## src/rtl/reaction_round_ctrl_pkg.sv

```systemverilog
// Shared constants for the reaction game controller: state encodings,
// I/O widths, LFSR tap mask and the target one-hot decoder.
package reaction_round_ctrl_pkg;

  localparam int TIMER_W = 6;
  localparam int LED_W   = 16;

  localparam logic [2:0] ST_IDLE    = 3'd0;
  localparam logic [2:0] ST_CLEAR   = 3'd1;
  localparam logic [2:0] ST_SHOW    = 3'd2;
  localparam logic [2:0] ST_HIT     = 3'd3;
  localparam logic [2:0] ST_MISS    = 3'd4;
  localparam logic [2:0] ST_RELEASE = 3'd5;
  localparam logic [2:0] ST_DONE    = 3'd6;

  // Right-shifting Galois form of the x^16+x^14+x^13+x^11+1 polynomial
  localparam logic [15:0] LFSR_TAPS = 16'hB400;

  function automatic logic [LED_W-1:0] target_onehot(input logic [3:0] idx);
    logic [LED_W-1:0] one;
    one = {{(LED_W-1){1'b0}}, 1'b1};
    return one << idx;
  endfunction

endpackage

```

## src/rtl/target_lfsr.sv

```systemverilog
// Free-running 16-bit Galois LFSR; advances every cycle out of reset so the
// target sequence depends on player timing.
module target_lfsr
  import reaction_round_ctrl_pkg::*;
#(
  parameter logic [15:0] SEED = 16'hACE1
) (
  input  logic        clk_2,
  input  logic        rst,
  output logic [15:0] value
);

  function automatic logic [15:0] galois_step(input logic [15:0] cur);
    logic [15:0] shifted;
    shifted = cur >> 1;
    return cur[0] ? (shifted ^ LFSR_TAPS) : shifted;
  endfunction

  always_ff @(posedge clk_2 or posedge rst) begin
    if (rst) value <= SEED;
    else     value <= galois_step(value);
  end

endmodule

```

## src/rtl/reaction_round_ctrl.sv

```systemverilog
// Reflex game sequencer: shows a random one-hot target, scores exact matches
// on the switches, and stops the round when the shared timer hits its end.
module reaction_round_ctrl
  import reaction_round_ctrl_pkg::*;
#(
  parameter int unsigned TIMER_END   = 31,
  parameter int unsigned REACT_LIMIT = 12,
  parameter logic [15:0] LFSR_SEED   = 16'hACE1
) (
  input  logic               clk_2,
  input  logic               rst,
  input  logic               start,
  input  logic [LED_W-1:0]   sw,
  input  logic [TIMER_W-1:0] timer_in,
  output logic [LED_W-1:0]   led,
  output logic               score_inc,
  output logic               timer_en,
  output logic               timer_clr,
  output logic               game_over,
  output logic [2:0]         state_out
);

  localparam int CNT_W = (REACT_LIMIT > 1) ? $clog2(REACT_LIMIT) : 1;
  localparam logic [CNT_W-1:0] CNT_LAST = CNT_W'(REACT_LIMIT - 1);

  logic [2:0]       state;
  logic [2:0]       next;
  logic [CNT_W-1:0] react_cnt;
  logic [15:0]      lfsr;
  logic             hit;
  logic             timer_end;
  logic             in_game;
  logic             unused_lfsr_bits;

  target_lfsr #(.SEED(LFSR_SEED)) u_lfsr (
    .clk_2 (clk_2),
    .rst   (rst),
    .value (lfsr)
  );

  assign unused_lfsr_bits = ^lfsr[15:4];

  assign hit       = (state == ST_SHOW) && (sw == led);
  assign timer_end = (timer_in == TIMER_W'(TIMER_END));
  assign in_game   = (state == ST_CLEAR) || (state == ST_SHOW) || (state == ST_HIT) ||
                     (state == ST_MISS)  || (state == ST_RELEASE);

  // Timer end overrides every in-game transition, including a same-cycle hit
  always_comb begin
    next = state;
    case (state)
      ST_IDLE:    if (start) next = ST_CLEAR;
      ST_CLEAR:   next = ST_SHOW;
      ST_SHOW: begin
        if (hit)                         next = ST_HIT;
        else if (react_cnt == CNT_LAST)  next = ST_MISS;
      end
      ST_HIT:     next = ST_RELEASE;
      ST_MISS:    next = ST_RELEASE;
      ST_RELEASE: if (sw == '0) next = ST_SHOW;
      ST_DONE:    if (start) next = ST_CLEAR;
      default:    next = ST_IDLE;
    endcase
    if (in_game && timer_end) next = ST_DONE;
  end

  always_ff @(posedge clk_2 or posedge rst) begin
    if (rst) state <= ST_IDLE;
    else     state <= next;
  end

  // Counter restarts on every SHOW entry and holds at the last allowed cycle
  always_ff @(posedge clk_2 or posedge rst) begin
    if (rst) begin
      react_cnt <= '0;
    end else if (state == ST_SHOW && next == ST_SHOW) begin
      if (react_cnt != CNT_LAST) react_cnt <= react_cnt + CNT_W'(1);
    end else begin
      react_cnt <= '0;
    end
  end

  // Target is latched from the LFSR only on the cycle SHOW is entered
  always_ff @(posedge clk_2 or posedge rst) begin
    if (rst) begin
      led <= '0;
    end else if (next == ST_SHOW) begin
      if (state != ST_SHOW) led <= target_onehot(lfsr[3:0]);
    end else begin
      led <= '0;
    end
  end

  assign score_inc = (state == ST_HIT);
  assign timer_clr = (state == ST_CLEAR);
  assign timer_en  = (state == ST_SHOW) || (state == ST_HIT) ||
                     (state == ST_MISS) || (state == ST_RELEASE);
  assign game_over = (state == ST_DONE);
  assign state_out = state;

endmodule

```

## config.mk

```make
export PLATFORM = ihp-sg13g2
export DESIGN_NAME = reaction_round_ctrl
export DESIGN_NICKNAME = d
export VERILOG_FILES = /design/src/rtl/reaction_round_ctrl_pkg.sv /design/src/rtl/target_lfsr.sv /design/src/rtl/reaction_round_ctrl.sv
export SDC_FILE = /design/constraint.sdc
export NUM_CORES = 1
export LEC_CHECK = 0
export BUFFER_PORTS_ARGS = -buffer_cell sg13g2_buf_2
export CAP_MARGIN = 20
export CORE_ASPECT_RATIO = 0.7
export CORE_UTILIZATION = 40
export CTS_CLUSTER_DIAMETER = 30
export DETAILED_ROUTE_END_ITERATION = 7
export PLACE_DENSITY = 0.62
export SYNTH_ARGS = -nofsm -noshare
export SYNTH_HDL_FRONTEND = slang
export SYNTH_SLANG_ARGS = --single-unit
export TNS_END_PERCENT = 20
```

## constraint.sdc

```tcl
create_clock -name clk_2 -period 1.55 [get_ports clk_2]
set_input_delay 0.0775 -clock clk_2 [delete_from_list [all_inputs] [get_ports clk_2]]
set_output_delay 0.0775 -clock clk_2 [all_outputs]
set_load 0.03 [all_outputs]
```

# Word-level counts from Yosys, hierarchy flattened
# Cells that the tools add are included.
[word_totals]
ff_bits = 39
word_cells = 46
[classes]
n_eq_ne = 14
bitwise = 1
n_mux = 11
n_addsub = 1
n_reduce_logical = 14
shifts = 1
[ops]
columns = ["cell", "n"]
rows = [
  ["$mux 16", 3],
  ["$eq 16x16->1", 1],
  ["$logic_not 16->1", 1],
  ["$shl 1x4->16 const A", 1],
  ["$mux 3", 5],
  ["$pmux 3 s5", 1],
  ["$eq 3x2->1 const B", 3],
  ["$eq 3x3->1 const B", 3],
  ["$mux 4", 2],
  ["$logic_or 1x1->1", 7],
  ["$eq 6x5->1 const B", 1],
  ["$add 4x1->4 const B", 1],
  ["$eq 4x4->1 const B", 1],
  ["$ne 2x1->1 const B", 2],
  ["$ne 4x4->1 const B", 1],
  ["$not 3->4", 1],
  ["$reduce_or 2->1", 2],
  ["$eq 3x1->1 const B", 1],
  ["$logic_and 1x1->1", 3],
  ["$logic_not 3->1", 1],
  ["$ne 3x2->1 const B", 1],
]

# Logic depth before layout (Yosys ltp)
# Gate-level depths: netlist (run 1).
[logic_depth]
word_depth = 10
ltp_mapped = 6
mapped_depth_nobuf = 5

# Cells and area by module
# From an unflattened synthesis (run 1), not the netlist that was laid out.
[hier_totals]
hier_cells = 194
hier_area_um2 = 3538.1
[by_module_without_submodules]
columns = ["mod", "area_per_inst_um2", "seq_area_each_um2", "cells_per_inst", "n_inst"]
rows = [
  ["reaction_round_ctrl", 2645.4, 1126.7, 163, 1],
  ["target_lfsr", 892.7, 783.8, 31, 1],
]

# Least setup slack after synthesis (run 1)
# No wires, ideal clock.
[synth_timing]
kind = "reg2reg"
startpoint = "reg state[0], in the netlist state_out[0]"
endpoint = "reg led[10]"
stages_incl_launch_ff = 7
setup_slack_ns = 0.295
setup_time_ns = 0.120
path_buffers = 1
required_ns = 1.430
t_arrival_ns = 1.135
synth_period_minus_slack_ns = 1.255
cell_sequence = "dfrbpq_1 nor2b_1 and2_1 a21oi_1 a22oi_1 buf_4 and4_1"
[synth_via]
elab_chain_cells = 9
[synth_rtl]
columns = ["element", "line_no", "source"]
rows = [
  ["start, declared", "reaction_round_ctrl.sv:26", "logic [2:0] state;"],
  ["start signal, assigned", "reaction_round_ctrl.sv:69", "else state <= next;"],
  ["$eq 3x1->1 *", "--", ""],
  ["via timer_clr", "reaction_round_ctrl.sv:18", "output logic timer_clr,"],
  ["$logic_or 1x1->1 (3 in a row)", "reaction_round_ctrl.sv:45", "assign in_game = (state == ST_CLEAR) || (state == ST_SHOW) || (state == ST_HIT) ||"],
  ["$logic_or 1x1->1", "reaction_round_ctrl.sv:46", "(state == ST_MISS) || (state == ST_RELEASE);"],
  ["$logic_and 1x1->1", "reaction_round_ctrl.sv:64", "if (in_game && timer_end) next = ST_DONE;"],
  ["$mux 3 *", "reaction_round_ctrl.sv:64", ""],
  ["$eq 3x2->1 *", "reaction_round_ctrl.sv:87", "end else if (next == ST_SHOW) begin"],
  ["$ne 2x1->1 (no line) or $mux 16 (tied branches)", "--", ""],
  ["end signal, assigned", "reaction_round_ctrl.sv:88", "if (state != ST_SHOW) led <= target_onehot(lfsr[3:0]);"],
  ["end, declared", "reaction_round_ctrl.sv:15", "output logic [LED_W-1:0] led,"],
]
# The timed path passes the listed nets; every way through them passes the cells marked *.
# A chain may end at the register's enable or synchronous reset.

# Worst setup path after layout (run 1)
[layout_timing]
startpoint = "reg led[4]"
endpoint = "reg led[0]"
[layout_via]
elab_chain_cells = 7
[layout_rtl]
columns = ["element", "line_no", "source"]
rows = [
  ["$eq 16x16->1 *", "reaction_round_ctrl.sv:43", "assign hit = (state == ST_SHOW) && (sw == led);"],
  ["$logic_and 1x1->1 *", "reaction_round_ctrl.sv:43", ""],
  ["$mux 3 *", "reaction_round_ctrl.sv:55", "if (hit) next = ST_HIT;"],
  ["$pmux 3 s5 *", "reaction_round_ctrl.sv:51", "case (state)"],
  ["$mux 3 *", "reaction_round_ctrl.sv:64", ""],
  ["$eq 3x2->1 *", "reaction_round_ctrl.sv:87", ""],
  ["$ne 2x1->1 (no line) or $mux 16 (tied branches)", "--", ""],
]
# Mark *: on every way between the ends. The rest lies on a longest branch, timed or not.

==> run metrics, run 1 <==
Seq/Total Area, Yosys 0.5247; Clk Latency, worst-skew pair 230 ps; Final Critical Period 1413 ps; Num Clock Sinks 39; VDD IR-drop max 0.004057 V; wire length per cell 27.83 µm; Startpoint Class flop; WS Path Type flop to flop; Nets 289; Critical Path Max Stage Delay 250 ps; DRC viols 0; CTS Buf Count 9; Final period util 0.9115; fin util 0.4983; Metal2 Use GR 0.1339; Routability Congestion 0.4736; # Post-CTS Setup Buffers 0; number of global-route vias before repair 1786; Syn Nets 216; clk slew on worst S/H paths 40 ps; worst-path cell chain xor2_1 -> nor4_1 -> and4_1 -> a22oi_1 -> buf_2 -> buf_1 -> and4_1; CP Data Arrival Time 1530 ps; flops & latches, synth 39; Max Freq 707.8 MHz; die area 17110 µm²; Total GRT Usage 0.06098; CP most frequent cell and4_1; First-pass DRT Iterations 4; Mapped Avg Cell Area 19.07 µm²; Int Pwr 1.860 mW; row cnt 20; Gate power share 0.268; diodes inserted 0; Gates resized, CTS repair 0; vias per std cell 6.308; Worst Path Required 1660 ps; CP Max Fanout 7; status finished, final reports clean; antenna-violating nets left 0; Worst path slowest cell nor4_1; die width 149.0 µm; Metal3 Track Usage GR 0.1123; Yosys cell types 27; reg2reg setup slack 140 ps; sw frac 0.2800; share of layout cells above drive strength 1 0.2395; final hold violation count 0; Clock Skews 4.444 ps; largest net degree at the start of global routing 9; Die H 114.8 µm; grt Metal4 use 0; Hold/Removal Path Class input pin to flop; Vias 1659; Slew headroom 0.8730; CTS tree built; commonest non-fill, non-tap cells in the layout 49 x buf_2, 39 x dfrbpq_1, 22 x buf_1; pwr dens 602.8 nW/µm²; Psw 0.7233 mW; Starting Density 0.4234; GRT busiest layer Metal2; CORE AREA 8600 µm²; CP Capture Type flop; GRT Residual Overflow 0; antenna violations before repair 0; final setup violating endpoints 0; Max-cap violations 0; Area growth syn-to-layout 17.69%; sequential power share 0.565; Max H-tree Level 3; most common cell after layout, fill and taps aside buf_2; Design Power 2.583 mW; TNS Setup 0 ps; max-fanout violation count 0; Root Buffer buf_4; Mapped Cells 191; hold_buf cts 0; Initial DRC Count 78; final wirelength 7.320 mm; Tap Count 0; YS warnings 1; largest buffer count on any clock path 2; num ports 48; clock group share of total power 0.167; unrepaired setup endpoints after global routing no; Netlist Area Pre-Place 3642 µm²; post-detail-place hpwl 5.978 mm; first-pass GRT wire length 11.25 mm; worst slew pin tran 318.4 ps; Port Buffer Count 47; Final Max Slew Viols 0; Leak 288.3 nW
-- synth_stat cells --
library cell | count | share of area
dfrbpq_1 | 39 | 0.52
xor2_1 | 21 | 0.084
and4_1 | 20 | 0.080
a21o_1 | 15 | 0.052
inv_1 | 12 | 0.018
nor3_1 | 12 | 0.030
nor4_1 | 12 | 0.036
nor2_1 | 8 | 0.016
buf_1 | 6 | 0.012
nand2_1 | 6 | 0.012
nand2b_1 | 6 | 0.015
a21oi_1 | 4 | 0.010
nor4_2 | 4 | 0.024
nand4_1 | 3 | 0.0090
nor2b_1 | 3 | 0.0075
a221oi_1 | 2 | 0.0080
a22oi_1 | 2 | 0.0060
and2_1 | 2 | 0.0050
and3_1 | 2 | 0.0070
buf_4 | 2 | 0.0080
nand3_1 | 2 | 0.0050
o21ai_1 | 2 | 0.0050
xnor2_1 | 2 | 0.0080
a21oi_2 | 1 | 0.0040
buf_8 | 1 | 0.0065
mux2_1 | 1 | 0.0050
or3_1 | 1 | 0.0035
-- final cells by class --
| cell class | count | area (µm²) |
|---|---|---|
| inverters | 12 | 65.32 |
| clock buffers | 9 | 130.6 |
| multi-input cells | 131 | 1569 |
| flip-flops and latches | 39 | 1911 |
| fillers | 501 | 4315 |
| clock inverters | 1 | 5.443 |
| repair buffers | 71 | 604.2 |
-- layer usage --
layer	vias to the layer above	routed length [µm]
Metal1	870	-
Metal2	784	3603
Metal3	5	3685
Metal4	0	31
Metal5	-	0
-- worst paths after layout --
| check | start | end | cells past startpoint |
|---|---|---|---|
| hold / removal | sw[3] | state_out[2] | 5 |
| setup reg to reg | led[4] | led[0] | 7 |
| hold reg to reg | u_lfsr.value[4] | u_lfsr.value[3] | 0 |
| max in group asynchronous | rst | led[9] | 4 |
| min in group asynchronous | rst | u_lfsr.value[6] | 2 |
| setup / recovery | led[4] | led[0] | 7 |
-- cell families after synthesis --
group | after synthesis | share of synthesized area
compound gates | 26 | 0.08518
buf+inv | 21 | 0.04435
simple gates | 81 | 0.2491
xor+xnor | 23 | 0.09168
mux | 1 | 0.004983
flops | 39 | 0.5247
-- critical path, delay by kind of cell (launching register included) --
kind	cells	cell delay [ps]
buf+inv	2	260
compound gates	1	130
flops	1	210
simple gates	3	600
xor+xnor	1	120
-- sequential cells by signal, summed over array words and instances, names as in the netlist --
name,cells
state_out,3
u_lfsr.value,16
led,16
react_cnt,4
-- power groups by stage --
stage	Combinational, mW	Clock [mW]	Sequential (mW)
2_1_floorplan	0.451	0	1.50
3_3_place_gp	0.689	0	1.48
3_5_place_dp	0.685	0	1.48
4_1_cts	0.687	0.443	1.46
5_1_grt	0.754	0.482	1.47
6_report	0.693	0.431	1.46
-- per-stage QoR --
step	setup slack, ps	cells	hold slack [ps]	instance area, µm²
detailed placement	163.7	253	184.2	4150
global placement	141.8	253	184.8	4150
floorplan	294.5	191	183.6	3642
global route	22.97	263	194.2	4286
CTS	150.2	263	174.9	4286
finish	137.1	263	186.7	4286
No activity file was read; power rests on OpenSTA's default activity.
==> run 2: changes to the inputs <==
--- a/config.mk
+++ b/config.mk
@@ -12,6 +12,7 @@
 export CTS_CLUSTER_DIAMETER = 30
 export DETAILED_ROUTE_END_ITERATION = 7
 export PLACE_DENSITY = 0.62
+export RECOVER_POWER = 100
 export SYNTH_ARGS = -nofsm -noshare
 export SYNTH_HDL_FRONTEND = slang
 export SYNTH_SLANG_ARGS = --single-unit
==> run 2 against run 1 <==
  * Wire length grew 0.30%
  * Setup slack got worse by 11 ps
  * Power shrank 0.98%
  * Clock power is essentially flat
  * Largest power group unchanged
==> run metrics, run 2 (synthesis gave the netlist of run 1 again) <==
First-pass DRT Iterations 4 (unchanged); Root Buffer buf_4; hold_buf cts 0 (unchanged); sequential power share 0.571 (+0.006); Max Freq 702.4 MHz (-0.77%); Port Buffer Count 47 (unchanged); DP Area 4150 µm² (unchanged); num ports 48 (unchanged); final hold violation count 0 (unchanged); vias per std cell 6.217 (-1.4%); unrepaired setup endpoints after global routing no; row cnt 20 (unchanged); Largest delay share family, worst path simple AND/OR/NAND/NOR gates; Largest regs led: 16 flops, u_lfsr.value: 16 flops, react_cnt: 4 flops; DRC viols 0 (unchanged); VDD IR-drop max 0.004184 V (+3.1%); Leak 287.0 nW (-0.47%); Final Max Slew Viols 0 (unchanged); # fillers 512 (+2.2%); Max H-tree Level 3 (unchanged); Total GRT Usage 0.06098 (unchanged); Gates resized, CTS repair 0 (unchanged); Fin Hold WS 188.2 ps (+1.525 ps); largest buffer count on any clock path 2 (unchanged); Max-cap violations 0 (unchanged); final wirelength 7.342 mm (+0.30%); status finished, final reports clean; CP Max Fanout 7 (unchanged); Hold/Removal Path Class input pin to flop; Final period util 0.9186 (+0.007037); post-detail-place hpwl 5.978 mm (unchanged); diodes inserted 0 (unchanged); Crit path buffers/inverters 2 (unchanged); CTS tree built; commonest non-fill, non-tap cells in the layout 46 x buf_1, 39 x dfrbpq_1, 25 x buf_2; Clk Latency, worst-skew pair 230 ps (about the same); max-fanout violation count 0 (unchanged); CORE AREA 8600 µm² (unchanged); WS Path Type flop to flop; Startpoint Class flop; Final Critical Period 1424 ps (+10.91 ps); Clock Skews 4.787 ps (+0.3422 ps); antenna-violating nets left 0 (unchanged); most common cell after layout, fill and taps aside buf_1; Initial DRC Count 51 (-35%); Starting Density 0.4234 (unchanged); Worst Path Required 1660 ps (about the same); Tap Count 0 (unchanged); Metal2 wire length 3.627 mm (+0.67%); Psw 0.7191 mW (-0.59%); share of layout cells above drive strength 1 0.1445 (-0.09506); Int Pwr 1.839 mW (-1.1%); CP Data Arrival Time 1530 ps (about the same); wire length per cell 27.92 µm (+0.30%); Die H 114.8 µm (unchanged); first-pass GRT wire length 11.25 mm (unchanged); Area growth syn-to-layout 16.34%; die area 17110 µm² (unchanged); CP Capture Type flop; post-route setup slack 126.2 ps (-10.91 ps); sw frac 0.2811 (+0.001097); cell area after layout 4237 µm² (-1.1%); worst slew pin tran 323.8 ps (+5.407 ps); Routability Congestion 0.4736 (unchanged); Nets 289 (unchanged); clk slew on worst S/H paths 40 ps (about the same); Critical Path Max Stage Delay 260 ps (about the same); largest net degree at the start of global routing 9 (unchanged); # Post-CTS Setup Buffers 0 (unchanged); Slew headroom 0.8709 (-0.002157); number of global-route vias before repair 1786 (unchanged); antenna violations before repair 0 (unchanged); fin util 0.4926 (-0.005696); final setup violating endpoints 0 (unchanged); Metal3 Wirelength 3.683 mm (about the same); die width 149.0 µm (unchanged); clock group share of total power 0.168 (about the same); Gate power share 0.262 (-0.006); GRT Residual Overflow 0 (unchanged); Metal4 WL 31 µm (unchanged); worst-path cell chain xor2_1 -> nor4_1 -> and4_1 -> a22oi_1 -> buf_2 -> buf_1 -> and4_1; DR top layer Metal4; CTS Buf Count 9 (unchanged); CP most frequent cell and4_1; Vias 1635 (-1.4%); Num Clock Sinks 39 (unchanged); TNS Setup 0 ps (unchanged); Worst path slowest cell nor4_1; pre-CTS WS 163.7 ps (unchanged); pwr dens 603.8 nW/µm² (+0.17%)
==> run 2: changes by cell type in the layout (fill, tap and decap cells not counted) <==
cell,change
a21oi_1,+1
buf_1,+24
buf_2,-24
a21oi_2,-1
==> run 2: path summary, 6_finish.rpt <==
check | slack (ps) | end | cells past startpoint | from
worst max register to register | 130 | led[0] | 7 | led[2]
worst max-delay path | 130 | led[0] | 7 | led[2]
worst min-delay path | 190 | state_out[2] | 5 | sw[3]
worst min register to register | 200 | u_lfsr.value[8] | 0 | u_lfsr.value[9]
max in group asynchronous | 840 | u_lfsr.value[0] | 4 | rst
min in group asynchronous | 200 | u_lfsr.value[4] | 2 | rst
==> run 2: power by group through the flow <==
stage          sequential (mW)  combinational [mW]  clock [mW]
2_1_floorplan             1.50               0.451           0
3_3_place_gp              1.48               0.689           0
3_5_place_dp              1.48               0.685           0
4_1_cts                   1.46               0.687       0.443
5_1_grt                   1.47               0.733       0.482
6_report                  1.46               0.670       0.429
==> run 2: worst reg2reg max path: stages, from the launching register on <==
cell      delay [ps]
dfrbpq_1         200
xor2_1           120
nor4_1           260
and4_1           250
a22oi_1          140
buf_2            150
buf_1            100
and4_1           100
==> run 2: cell type report <==
cell class	instances	area, µm²	area share
clock buffers	9	130.6	0.03084
inverters	12	65.32	0.01542
clock inverters	1	5.443	0.001285
multi-input cells	131	1564	0.3692
repair buffers	71	560.7	0.1323
flip-flops and latches	39	1911	0.4510
==> run 2: layer usage <==
| metal | vias up | GRT usage |
|---|---|---|
| Metal5 | - | 0 |
| Metal4 | 0 | 0 |
| Metal3 | 5 | 0.1123 |
| Metal2 | 761 | 0.1339 |
| Metal1 | 869 | - |
==> run 2: stage by stage <==
stage / total power, mW / std cells
4_1_cts: 2.591 / 263
3_3_place_gp: 2.164 / 253
5_1_grt: 2.682 / 263
3_5_place_dp: 2.160 / 253
2_1_floorplan: 1.951 / 191
6_report: 2.558 / 263
==> run 3: changes to the inputs <==
--- a/config.mk
+++ b/config.mk
@@ -5,14 +5,16 @@
 export SDC_FILE = /design/constraint.sdc
 export NUM_CORES = 1
 export LEC_CHECK = 0
+export ABC_AREA = 1
 export BUFFER_PORTS_ARGS = -buffer_cell sg13g2_buf_2
 export CAP_MARGIN = 20
 export CORE_ASPECT_RATIO = 0.7
 export CORE_UTILIZATION = 40
 export CTS_CLUSTER_DIAMETER = 30
 export DETAILED_ROUTE_END_ITERATION = 7
-export PLACE_DENSITY = 0.62
+export PLACE_DENSITY = 0.65
 export RECOVER_POWER = 100
+export SETUP_SLACK_MARGIN = 0.02
 export SYNTH_ARGS = -nofsm -noshare
 export SYNTH_HDL_FRONTEND = slang
 export SYNTH_SLANG_ARGS = --single-unit
==> constraint.sdc (replaced) <==
create_clock -name clk_2 -period 1.3 [get_ports clk_2]
set_input_delay 0.065 -clock clk_2 [delete_from_list [all_inputs] [get_ports clk_2]]
set_output_delay 0.065 -clock clk_2 [all_outputs]
set_load 0.03 [all_outputs]
==> run 3 against run 2 <==
  * Clock skew up 1.4 ps
  * Sequential share of layout area down 3.9 points
  * Flip-flop and latch count unchanged
  * The flow now finishes with violations (setup timing)
  * First-iteration DRC count up 100%
  * Wire length down 1.7%
  * Final cell count up 24%
  * Global-route usage up 0.084 points
  * Largest power group unchanged
  * Critical path depth up 5
==> run metrics, run 3 <==
final hold violation count 0 (unchanged); CORE AREA 8600 µm² (unchanged); CTS Buf Count 9 (unchanged); area leader, netlist dfrbpq_1; Yosys top cell area share 0.5244 (about the same); sequential power share 0.538 (-0.033); CTS tree built; Initial DRC Count 102 (+100%); WS Path Type flop to flop; Nets 347 (+20%); synth top area cells dfrbpq_1 52%, nand2_2 7.5%, xnor2_1 7.2%; Metal3 Wirelength 3.678 mm (-0.14%); commonest non-fill, non-tap cells in the layout 77 x buf_1, 34 x dfrbpq_1, 32 x nand2_2; CP Max Fanout 6 (-1); Worst R2R Start state_out[1]; hold_buf cts 0 (unchanged); Clk Latency, worst-skew pair 230 ps (about the same); clk slew on worst S/H paths 40 ps (about the same); clock group share of total power 0.181 (+0.013); Post-synth top cells 39 x dfrbpq_1, 31 x nand2_1, 25 x nand2_2; Metal4 WL 134 µm (+330%); DRC viols 0 (unchanged); Metal2 wire length 3.407 mm (-6.1%); die area 17120 µm² (about the same); share of layout cells above drive strength 1 0.3150 (+0.1705); Design Power 3.193 mW (+25%); Starting Density 0.4236 (about the same); Final Max Slew Viols 0 (unchanged); vias per std cell 5.312 (-15%); Die H 114.9 µm (about the same); CP Capture Type flop; Final period util 1.067 (+0.1487); diodes inserted 0 (unchanged); max-fanout violation count 0 (unchanged); YS warnings 1 (unchanged); Worst Path Required 1400 ps (-260 ps); sw frac 0.2602 (-0.02089); Num Clock Sinks 39 (unchanged); Seq/Total Area, Yosys 0.5244 (about the same); failing checks setup timing; cell area after layout 4658 µm² (+9.9%); most common cell after layout, fill and taps aside buf_1; Mapped Cells 212 (+11%); die width 149.1 µm (about the same); Total GRT Usage 0.06182 (+0.0008370); VDD IR-drop max 0.01132 V (+170%); CP Data Arrival Time 1490 ps (-40 ps); Root Buffer buf_4; flops & latches, synth 39 (unchanged); Startpoint Class flop; Tap Count 0 (unchanged); crit path from state_out[1]; Max-cap violations 0 (unchanged); Psw 0.8308 mW (+16%); fin util 0.5416 (+0.04894); Netlist Area Pre-Place 3643 µm² (about the same); First-pass DRT Iterations 4 (unchanged); Area growth syn-to-layout 27.84%; # fillers 502 (-2.0%); post-detail-place hpwl 5.846 mm (-2.2%); Syn Nets 237 (+9.7%); Clock Skews 6.216 ps (+1.429 ps); largest net degree at the start of global routing 9 (unchanged); antenna-violating nets left 0 (unchanged); number of global-route vias before repair 1903 (+6.6%); post-route setup slack -87.49 ps (-213.7 ps); final wirelength 7.220 mm (-1.7%); DP Area 4356 µm² (+5.0%); num ports 48 (unchanged); Routability Congestion 0.4831 (+2.0%); largest buffer count on any clock path 2 (unchanged); Int Pwr 2.362 mW (+28%); Final Critical Period 1387 ps (-36.28 ps); wire length per cell 22.08 µm (-21%); Slew headroom 0.9088 (+0.03788); Gate power share 0.281 (+0.019); first-pass GRT wire length 11.50 mm (+2.2%); Post-synth top flop dfrbpq_1; GRT Residual Overflow 0 (unchanged); Largest regs led: 16 flops, u_lfsr.value: 16 flops, react_cnt: 4 flops; TNS Setup -793.4 ps (-793.4 ps); status finished, violations left; row cnt 20 (unchanged); final setup violating endpoints 16 (+16); Vias 1737 (+6.2%); most common cell in the netlist dfrbpq_1; Port Buffer Count 47 (unchanged); Yosys cell types 27 (unchanged); Leak 268.2 nW (-6.5%); unrepaired setup endpoints after global routing yes; Max H-tree Level 3 (unchanged); Max Freq 720.7 MHz (+2.6%); antenna violations before repair 0 (unchanged); Hold/Removal Path Class input pin to asynchronous set/reset pin; worst slew pin tran 228.8 ps (-94.99 ps); Mapped Avg Cell Area 17.19 µm² (-9.9%); pwr dens 685.5 nW/µm² (+14%)
==> run 3: final timing paths <==
kind | to | depth (start not counted) | slack [ps]
setup / recovery | led[15] | 12 | -90
hold / removal | u_lfsr.value[5] | 2 | 140
setup reg to reg | led[15] | 12 | -90
hold reg to reg | u_lfsr.value[3] | 0 | 200
max in group asynchronous | led[11] | 4 | 670
min in group clk_2 | u_lfsr.value[3] | 0 | 200
==> run 3: power by group through the flow <==
stage	clock network, mW	logic (mW)	registers [mW]
after global routing	0.650	0.971	1.72
after CTS	0.595	0.897	1.72
after detailed placement	0	0.775	1.74
final	0.578	0.896	1.72
after global placement	0	0.770	1.74
after floorplan	0	0.473	1.79
==> run 3: what timing repair did <==
| action | 4_1_cts | 5_1_grt |
|---|---|---|
| gates resized for setup | 7 | 8 |
| endpoints found under the setup margin | 20 | 20 |
| cloned | 0 | 0 |
| setup buffers | 9 | 2 |
| pin swaps | 6 | 3 |
==> run 3: routing by layer <==
metal   global-route usage  share of wire  vias up
Metal5                   0              0        -
Metal4            0.001397          0.019        0
Metal3              0.1143           0.51       24
Metal2              0.1336           0.47      775
Metal1                   -              -      938
==> run 3: critical path, stage by stage (launching register included) <==
cell	delay, ps
dfrbpq_2	210
inv_8	30
buf_8	60
nand3_1	90
nand3_1	70
nand2_1	80
nand2b_2	120
nor2_2	70
nand2_2	60
nor2_2	100
buf_2	130
nand4_1	170
nand2_1	70
==> run 3: area by class of cell <==
type / instances / area, µm² / share of cell area
clock buffer: 15 / 174.2 / 0.03740
clock inverter: 1 / 5.443 / 0.001169
inverter: 23 / 154.2 / 0.03311
multi-input combinational: 144 / 1517 / 0.3257
sequential: 39 / 1920 / 0.4122
timing repair buffer: 105 / 887.2 / 0.1905
==> run 3: through the flow <==
step | worst slack, ps | std cells | hold slack, ps
floorplan | -120.4 | 212 | 183.6
global placement | -96.51 | 300 | 185.5
detailed placement | -139.7 | 300 | 184.2
CTS | -76.21 | 325 | 140.4
global route | -176.0 | 327 | 136.2
finish | -87.49 | 327 | 135.4
==> run 3: cells by family (layout without fill, tap and decap cells) <==
logic type                count (synthesis)  count (layout)  synth area share
DFF                                      39              39            0.5244
xor gates and xnor gates                 21              21           0.08367
AOI/OAI and AO/OA                         5               5           0.01494
buffers and inverters                    29             144           0.07520
and+or+nand+nor                         118             118            0.3018
